[config.mk]
export PLATFORM = ihp-sg13g2
export DESIGN_NAME = tx_sequencer
export DESIGN_NICKNAME = d
export VERILOG_FILES = /design/src/rtl/nonogram_pkg.sv /design/src/rtl/bit_packer.sv /design/src/rtl/tx_sequencer.sv
export SDC_FILE = /design/constraint.sdc
export NUM_CORES = 1
export LEC_CHECK = 0
export ABC_AREA = 1
export BUFFER_PORTS_ARGS = -buffer_cell sg13g2_buf_2
export CAP_MARGIN = 0
export CORE_MARGIN = 20
export CORE_UTILIZATION = 59
export CTS_CLUSTER_SIZE = 7
export DETAILED_ROUTE_END_ITERATION = 12
export PLACE_DENSITY = 0.89
export SLEW_MARGIN = 20
export SYNTH_ARGS = -nofsm -noshare
export SYNTH_HDL_FRONTEND = slang
export SYNTH_HIERARCHICAL = 1
export SYNTH_SLANG_ARGS = --single-unit
export TNS_END_PERCENT = 100
[constraint.sdc]
create_clock -name clk_100mhz -period 1.5 [get_ports clk_100mhz]
set_input_delay 0.15 -clock clk_100mhz [delete_from_list [all_inputs] [get_ports clk_100mhz]]
set_output_delay 0.15 -clock clk_100mhz [all_outputs]
set_load 0.02 [all_outputs]
[src/rtl/nonogram_pkg.sv]
// nonogram_pkg: board limits, sequencer states and frame format shared
// by the parser, the transmit sequencer and the PC-side tests.
package nonogram_pkg;

  localparam int NG_MAX_DIM        = 11;
  localparam int NG_ADDR_W         = 7;
  localparam int NG_CELLS_PER_BYTE = 8;

  typedef enum logic [2:0] {
    IDLE,
    HEADER,
    GATHER,
    SEND,
    WAIT_DONE,
    CHECKSUM,
    FINISH
  } tx_state_e;

  // Header byte: rows in the high nibble, columns in the low nibble.
  function automatic logic [7:0] hdr_byte(
    input logic [3:0] rows,
    input logic [3:0] cols
  );
    return {rows, cols};
  endfunction

  // Checksum is the running XOR of every byte sent before it.
  function automatic logic [7:0] csum_next(
    input logic [7:0] acc,
    input logic [7:0] b
  );
    return acc ^ b;
  endfunction

endpackage

[src/rtl/bit_packer.sv]
// bit_packer: assembles up to eight cell bits into a byte, LSB first.
// Bits not yet shifted in stay 0, so a short final byte is zero padded.
module bit_packer (
  input  logic       clk_100mhz,
  input  logic       rst,
  input  logic       clear,
  input  logic       shift_en,
  input  logic       bit_in,
  output logic [7:0] byte_out,
  output logic [3:0] count
);

  // Write each incoming bit at the next free position and count it.
  always_ff @(posedge clk_100mhz or posedge rst) begin
    if (rst) begin
      byte_out <= '0;
      count    <= '0;
    end else if (clear) begin
      byte_out <= '0;
      count    <= '0;
    end else if (shift_en && count < 4'd8) begin
      byte_out[count[2:0]] <= bit_in;
      count                <= count + 4'd1;
    end
  end

endmodule

[src/rtl/tx_sequencer.sv]
// tx_sequencer: streams a solved board to the UART as
// header {n,m}, packed cell bytes, then an XOR checksum byte.
module tx_sequencer
  import nonogram_pkg::*;
#(
  parameter int MAX_DIM = NG_MAX_DIM,
  parameter int ADDR_W  = NG_ADDR_W
) (
  input  logic              clk_100mhz,
  input  logic              rst,
  input  logic              start,
  input  logic [3:0]        n,
  input  logic [3:0]        m,
  output logic [ADDR_W-1:0] cell_addr,
  input  logic              cell_val,
  output logic              tx_valid,
  output logic [7:0]        tx_data,
  input  logic              tx_done,
  output logic              busy,
  output logic              finished
);

  localparam int            CW       = ADDR_W + 1;
  localparam logic [3:0]    DIM_LIM  = 4'(MAX_DIM);
  localparam logic [CW-1:0] CNT_ONE  = CW'(1);
  localparam logic [3:0]    BYTE_LEN = 4'(NG_CELLS_PER_BYTE);

  tx_state_e     state;
  tx_state_e     nxt;
  logic [CW-1:0] cell_idx;
  logic [CW-1:0] total;
  logic [CW-1:0] total_d;
  logic [7:0]    prod;
  logic          dims_ok;
  logic [7:0]    hdr_q;
  logic [7:0]    csum;
  logic          last_q;
  logic          cap_pend;
  logic          issue;
  logic          pk_clear;
  logic [7:0]    pk_byte;
  logic [3:0]    pk_cnt;

  // Board size at the start request; oversize boards carry no cells.
  always_comb begin
    dims_ok = (n != 4'd0) && (m != 4'd0)
           && (n <= DIM_LIM) && (m <= DIM_LIM);
    prod    = {4'b0000, n} * {4'b0000, m};
    total_d = dims_ok ? CW'(prod) : '0;
  end

  // Issue a read while the byte has room and cells remain;
  // cell_addr rests at 0 whenever no read is issued.
  always_comb begin
    issue = (state == GATHER)
         && ((pk_cnt + {3'b000, cap_pend}) < BYTE_LEN)
         && (cell_idx < total);
    cell_addr = issue ? cell_idx[ADDR_W-1:0] : '0;
    pk_clear  = (state == SEND) || (state == IDLE);
  end

  bit_packer u_packer (
    .clk_100mhz (clk_100mhz),
    .rst        (rst),
    .clear      (pk_clear),
    .shift_en   (cap_pend),
    .bit_in     (cell_val),
    .byte_out   (pk_byte),
    .count      (pk_cnt)
  );

  // State register.
  always_ff @(posedge clk_100mhz or posedge rst) begin
    if (rst) state <= IDLE;
    else     state <= nxt;
  end

  // Next-state logic; one byte in flight until tx_done returns.
  always_comb begin
    nxt = state;
    unique case (state)
      IDLE:      if (start) nxt = HEADER;
      HEADER:    nxt = WAIT_DONE;
      GATHER:    nxt = issue ? GATHER : SEND;
      SEND:      nxt = WAIT_DONE;
      WAIT_DONE: begin
        if (tx_done) begin
          if (last_q)              nxt = FINISH;
          else if (cell_idx < total) nxt = GATHER;
          else                     nxt = CHECKSUM;
        end
      end
      CHECKSUM:  nxt = WAIT_DONE;
      FINISH:    nxt = IDLE;
      default:   nxt = IDLE;
    endcase
  end

  // Frame datapath and registered outputs.
  always_ff @(posedge clk_100mhz or posedge rst) begin
    if (rst) begin
      tx_valid <= 1'b0;
      tx_data  <= '0;
      busy     <= 1'b0;
      finished <= 1'b0;
      cell_idx <= '0;
      total    <= '0;
      hdr_q    <= '0;
      csum     <= '0;
      last_q   <= 1'b0;
      cap_pend <= 1'b0;
    end else begin
      tx_valid <= 1'b0;
      busy     <= (nxt != IDLE);
      finished <= (nxt == FINISH);
      cap_pend <= issue;
      if (issue) cell_idx <= cell_idx + CNT_ONE;
      unique case (state)
        IDLE: begin
          if (start) begin
            total    <= total_d;
            cell_idx <= '0;
            csum     <= '0;
            last_q   <= 1'b0;
            hdr_q    <= hdr_byte(n, m);
          end
        end
        HEADER: begin
          tx_valid <= 1'b1;
          tx_data  <= hdr_q;
          csum     <= csum_next(csum, hdr_q);
        end
        SEND: begin
          tx_valid <= 1'b1;
          tx_data  <= pk_byte;
          csum     <= csum_next(csum, pk_byte);
        end
        CHECKSUM: begin
          tx_valid <= 1'b1;
          tx_data  <= csum;
          last_q   <= 1'b1;
        end
        default: ;
      endcase
    end
  end

endmodule

==> results_dict.tcl, run 1 <==
set metrics [dict create \
    wl_per_cell_um 21.8 \
    leakagePower_nw 205 \
    post-place-ws_ns 0.126 \
    antenna_found_initial 0 \
    drt-initial-drc-count 166 \
    synth.distinct_cells 30 \
    syn-mean-instance-area_um2 14.1 \
    status "finished with violations" \
    root_buffer "buf_4" \
    start_util 0.630 \
    cp-end-kind "output pin" \
    cts.reportedPaths.clkPinSlew_ns 0.03 \
    hold_buffers 0 \
    synth_area_um2 5980 \
    fin_crit_ns 1.47 \
    crit_top_cell "nand2_2" \
    clock-skew-final_ns 0.00524 \
    ios 31 \
    viasPerCell 6.06 \
    firstDrtPassIters 4 \
    dieArea_um2 19800 \
    synth_cells 423 \
    dieWidth_um 141 \
    cp_max_fo 7 \
    grt_setup_unrepaired "yes" \
    grt-ovfl-total 0 \
    finalSetupViolations 0 \
    synth_seq_area_share 0.484 \
    dp_cells 465 \
    final.setup.worst_slack_ns 0.0274 \
    ant_nets 0 \
    num_vias 3011 \
    drv_fanout 1 \
    ys.flop_type "dfrbpq_1" \
    grt_pass1_wl_um 17500 \
    slowest_delay_ns 0.18 \
    place_area_um2 6340 \
    finalNonFillerCells 497 \
    fin_crit_sh 0.982 \
    cts_buffer_depth 2 \
    hold_class "primary input to flip-flop" \
    cts_tree "done" \
    numClockSinks 59 \
    startpoint_type "flip-flop" \
    worstPathArrival_ns 1.32 \
    core-area_um2 9480 \
    critPathKind "flip-flop to output pin" \
    synth_seq_cells 59 \
    slowest_stage "dfrbpq_1" \
    whs_ns 0.0423 \
    cts_buffers 17 \
    die_height_um 141 \
    layout-drive-gt1-share 0.205 \
    postLayoutCellArea_um2 6880 \
    tightest_slew_ns 0.346 \
    clock_latency_ns 0.33 \
    yosysWarnings 4 \
    io_buffers 30 \
    grt_max_degree 17 \
    gp_congestion 0.537 \
    nets 507 \
    rows 25 \
    area_delta_synth_final_pct 15.1 \
    max_freq_ghz 0.679 \
    antennaDiodeCount 0 \
    syn_nets 436 \
    cp_data_required_time_ns 1.35 \
    grtUsageTotal 0.0787 \
    violations "fanout limit" \
    max-slew-margin-rel 0.862 \
    n_fill_cell 434 \
    hpwl_um 8130 \
    slew_viol_final 0 \
    tapCellCount 0 \
    multiInputGateArea_um2 2680 \
    cts-htree-levels 4 \
    wl_um 10900 \
    drc_errors 0 \
    grt_pass1_vias 2901 \
    regArea_um2 2910 \
    hold_violations 0 \
    crit_chain "inv_2 > nor2_2 > o21ai_1 > nand3_1 > nand2_1 > nand2_2 > nand2_2 > nand2_2 > nand2_2 > nor2b_2 > inv_4 > nor2_1 > buf_2" \
    maxCapViolCount 0 \
    ir_worst_vdd_mv 7.89 \
    power.density_nw_per_um2 837 \
    tns_ns 0 \
]
## logic make-up after synthesis
logic type	Yosys count	share of synthesized area
xor gates and xnor gates	10	0.0243
and+or+nand+nor	204	0.292
AOI/OAI and AO/OA	79	0.128
buffers and inverters	71	0.0717
DFF	59	0.484
## placed cells by master, fill, tap and decap left out, types with 4 or more instances in the layout
master    count
a21oi_1      35
a221oi_1      4
a22oi_1      11
buf_1        24
buf_2        35
buf_8        16
dfrbpq_1     50
dfrbpq_2      9
inv_1        58
inv_2         7
inv_4         4
nand2_1      64
nand2_2      12
nand3_1      23
nand3b_1      4
nor2_1       46
nor2_2        8
nor2b_1      15
nor3_1       11
nor3_2        5
o21ai_1      27
xnor2_1       5
xor2_1        5
## flip-flops by register name, indices dropped and copies added (netlist names), 3 cells and up
| register | flops |
|---|---|
| hdr_q | 8 |
| total | 7 |
| csum | 8 |
| state | 3 |
| tx_data | 8 |
| u_packer/count | 4 |
| u_packer/byte_out | 8 |
| cell_idx | 8 |
## timing repair
| action | in CTS | in global routing |
|---|---|---|
| resized for setup | 8 | 10 |
| pin swaps | 2 | 6 |
| endpoints found under the setup margin | 7 | 11 |
| setup buffers | 2 | 9 |
## cells in the mapped netlist, types with 6 or more instances
cell type	count	area share
nor2b_1	15	0.023
a21oi_1	35	0.053
nor2_2	6	0.011
inv_1	54	0.049
dfrbpq_1	59	0.48
buf_1	6	0.0073
nand2_1	66	0.080
inv_2	9	0.011
o21ai_1	27	0.041
a22oi_1	11	0.020
nand2_2	10	0.018
nor3_1	12	0.018
nand3_1	23	0.035
nor2_1	48	0.058
## where the power goes
part,total [W],internal (W),switching (W)
logic,0.00144,0.000520,0.000922
registers,0.00306,0.00285,0.000208
clock network,0.00126,0.000811,0.000453
## per-layer routing
layer	routed length (µm)	GRT usage
Metal3	4510	0.117
Metal2	5640	0.206
Metal4	682	0.00358
Metal5	22	0
## critical path: cells and delay by family (launching register included)
| family | cells | cell delay, ns |
|---|---|---|
| simple gates | 9 | 0.54 |
| buf+inv | 3 | 0.21 |
| flops | 1 | 0.18 |
| compound gates | 1 | 0.07 |
## final timing paths
| path | cells after the start | end | startpoint | slack (ns) |
|---|---|---|---|---|
| max | 13 | cell_addr[5] | total[0] | 0.03 |
| min | 3 | total[0] | m[0] | 0.04 |
| max reg2reg | 10 | cell_idx[5] | cap_pend | 0.08 |
| min reg2reg | 1 | cell_idx[7] | cell_idx[7] | 0.28 |
| max in group asynchronous | 4 | hdr_q[5] | rst | 0.94 |
| min in group asynchronous | 2 | u_packer/byte_out[4] | rst | 0.12 |
## per-stage QoR
| stage | power, W | util |
|---|---|---|
| after floorplan | 0.00396 | - |
| after global placement | 0.00433 | 0.669 |
| after detailed placement | 0.00441 | 0.669 |
| after CTS | 0.00573 | 0.716 |
| after global routing | 0.00604 | 0.726 |
| final | 0.00576 | 0.726 |
## cell type report
cell class                      instances  area share
Clock buffer                           17      0.0570
Clock inverter                          5     0.00396
Inverter                               64      0.0556
Multi-Input combinational cell        293       0.390
Sequential cell                        59       0.422
Timing Repair Buffer                   59      0.0715
(Power assumes the default switching activity.)
==> run 2: changes to the inputs <==
SETUP_SLACK_MARGIN = 0.5   (was unset)
==> run 2 against run 1 <==
Effect of this change:
- the run ends with fanout limit, setup timing unresolved
- core utilization grew 10 points
- via count is 15% higher
- setup slack got worse by 0.13 ns
- critical path type is now flip-flop to flip-flop
- largest cell class unchanged
- largest power group unchanged
==> results_dict.tcl, run 2 (synthesis gave the netlist of run 1 again) <==
set metrics [dict create \
    grt_setup_unrepaired "yes" \
    cts_buffers 17 \
    dieArea_um2 19800 \
    ant_nets 0 \
    total_power_w 0.00644 \
    start_util 0.630 \
    whs_ns 0.00807 \
    multiInputGateArea_um2 2890 \
    final.setup.worst_slack_ns -0.106 \
    leakagePower_nw 176 \
    final_cell_mix "56 x buf_1, 50 x inv_1, 47 x nand2_1, 47 x dfrbpq_1, 36 x buf_2" \
    layout-drive-gt1-share 0.324 \
    root_buffer "buf_4" \
    hold_violations 0 \
    cts_buffer_depth 2 \
    ir_worst_vdd_mv 14.7 \
    cp_max_fo 4 \
    numClockSinks 59 \
    drv_fanout 1 \
    clock-skew-final_ns 0.0105 \
    cts_tree "done" \
    drc_errors 0 \
    clock_latency_ns 0.34 \
    grtUsageTotal 0.0829 \
    startpoint_type "flip-flop" \
    maxCapViolCount 0 \
    tapCellCount 0 \
    ff2ff_setup_slack_ns -0.11 \
    crit_chain "inv_2 > nor2_2 > nor3_2 > nor3_2 > nand2_2 > nand2_2 > nand2_2 > nand2_2 > buf_1 > nand4_1 > buf_2 > nor3_2 > inv_2 > nor3_2 > nor2_2 > nor2_2" \
    hold_class "primary input to flip-flop" \
    slew_viol_final 0 \
    worstPathArrival_ns 1.83 \
    regArea_um2 2910 \
    drt-initial-drc-count 294 \
    wl_per_cell_um 24.8 \
    grt_max_degree 17 \
    hpwl_um 7950 \
    violations "fanout limit, setup timing" \
    cp_data_required_time_ns 1.72 \
    viasPerCell 6.29 \
    grt-ovfl-total 0 \
    slowest_stage "dfrbpq_1" \
    ios 31 \
    max-slew-margin-rel 0.887 \
    antennaDiodeCount 0 \
    area_delta_synth_final_pct 31.7 \
    status "finished with violations" \
    firstDrtPassIters 4 \
    core-area_um2 9480 \
    dieWidth_um 141 \
    antenna_found_initial 0 \
    tightest_slew_ns 0.283 \
    wl_um 13700 \
    die_height_um 141 \
    critPathKind "flip-flop to flip-flop" \
    nets 552 \
    grt_pass1_vias 3131 \
    grt_pass1_wl_um 18600 \
    io_buffers 30 \
    rows 25 \
    cts.reportedPaths.clkPinSlew_ns 0.03 \
    finalSetupViolations 11 \
    cts-htree-levels 4 \
    fin_crit_ns 1.61 \
    power.density_nw_per_um2 818 \
    fin_crit_sh 1.07 \
    slowest_delay_ns 0.18 \
    n_fill_cell 310 \
    gp_congestion 0.539 \
    max_freq_ghz 0.623 \
    num_vias 3473 \
    cp-end-kind "flip-flop" \
    layout_commonest_cell "buf_1" \
]
run 2: changes by cell type in the layout (fill, tap and decap cells not counted), moves of 13 or more:
| cell | delta |
|---|---|
| nor2_2 | +15 |
| nand2_1 | -17 |
| buf_1 | +32 |
| buf_8 | +13 |
| nand2_2 | +17 |
| nor2_1 | -15 |
run 2: area by class of cell:
class	count	area share
clock buffer	27	0.0590
clock inverter	5	0.00346
inverter	64	0.0523
multi-input combinational	293	0.367
sequential	59	0.370
timing repair buffer	104	0.148
run 2: worst paths after layout:
kind / from / to / cells past startpoint
setup / recovery: total[3] / cell_idx[5] / 16
hold / removal: m[3] / hdr_q[3] / 3
setup reg to reg: total[3] / cell_idx[5] / 16
hold reg to reg: csum[4] / csum[4] / 1
max in group asynchronous: rst / state[1] / 4
min in group asynchronous: rst / hdr_q[7] / 2
run 2: power breakdown:
| part | internal [W] | switching, W |
|---|---|---|
| Combinational | 0.000800 | 0.00118 |
| Clock | 0.000888 | 0.000512 |
| Sequential | 0.00285 | 0.000209 |
run 2: stage by stage:
step                      utilization  cell area (µm²)  TNS, ns  cells  setup slack [ns]
after CTS                       0.767             7280        0    531            0.0194
after detailed placement        0.670             6350        0    465            0.0958
final                           0.830             7870   -0.709    552            -0.106
after global placement          0.670             6350        0    465             0.166
after global routing            0.830             7870    -1.69    552            -0.162
after floorplan                     -             6000        0    423             0.312
run 2: per-layer routing:
metal   up-vias  GRT usage  wire length, µm
Metal3      178      0.127             5540
Metal4        0   0.000715             1000
Metal2     1618      0.215             7170
Metal1     1677          -                -
Metal5        -          0                0
run 2: repair_timing:
action	CTS	global route
hold buffers	0	4
setup buffers	34	17
pin swaps	29	46
gates resized for setup	47	71
hold endpoints to repair	0	5
endpoints found under the setup margin	58	62
gates cloned	0	0
run 2: critical path, delay by kind of cell (launching register included):
kind | cells | cell delay (ns)
flops | 1 | 0.18
buf+inv | 4 | 0.34
simple gates | 12 | 0.97
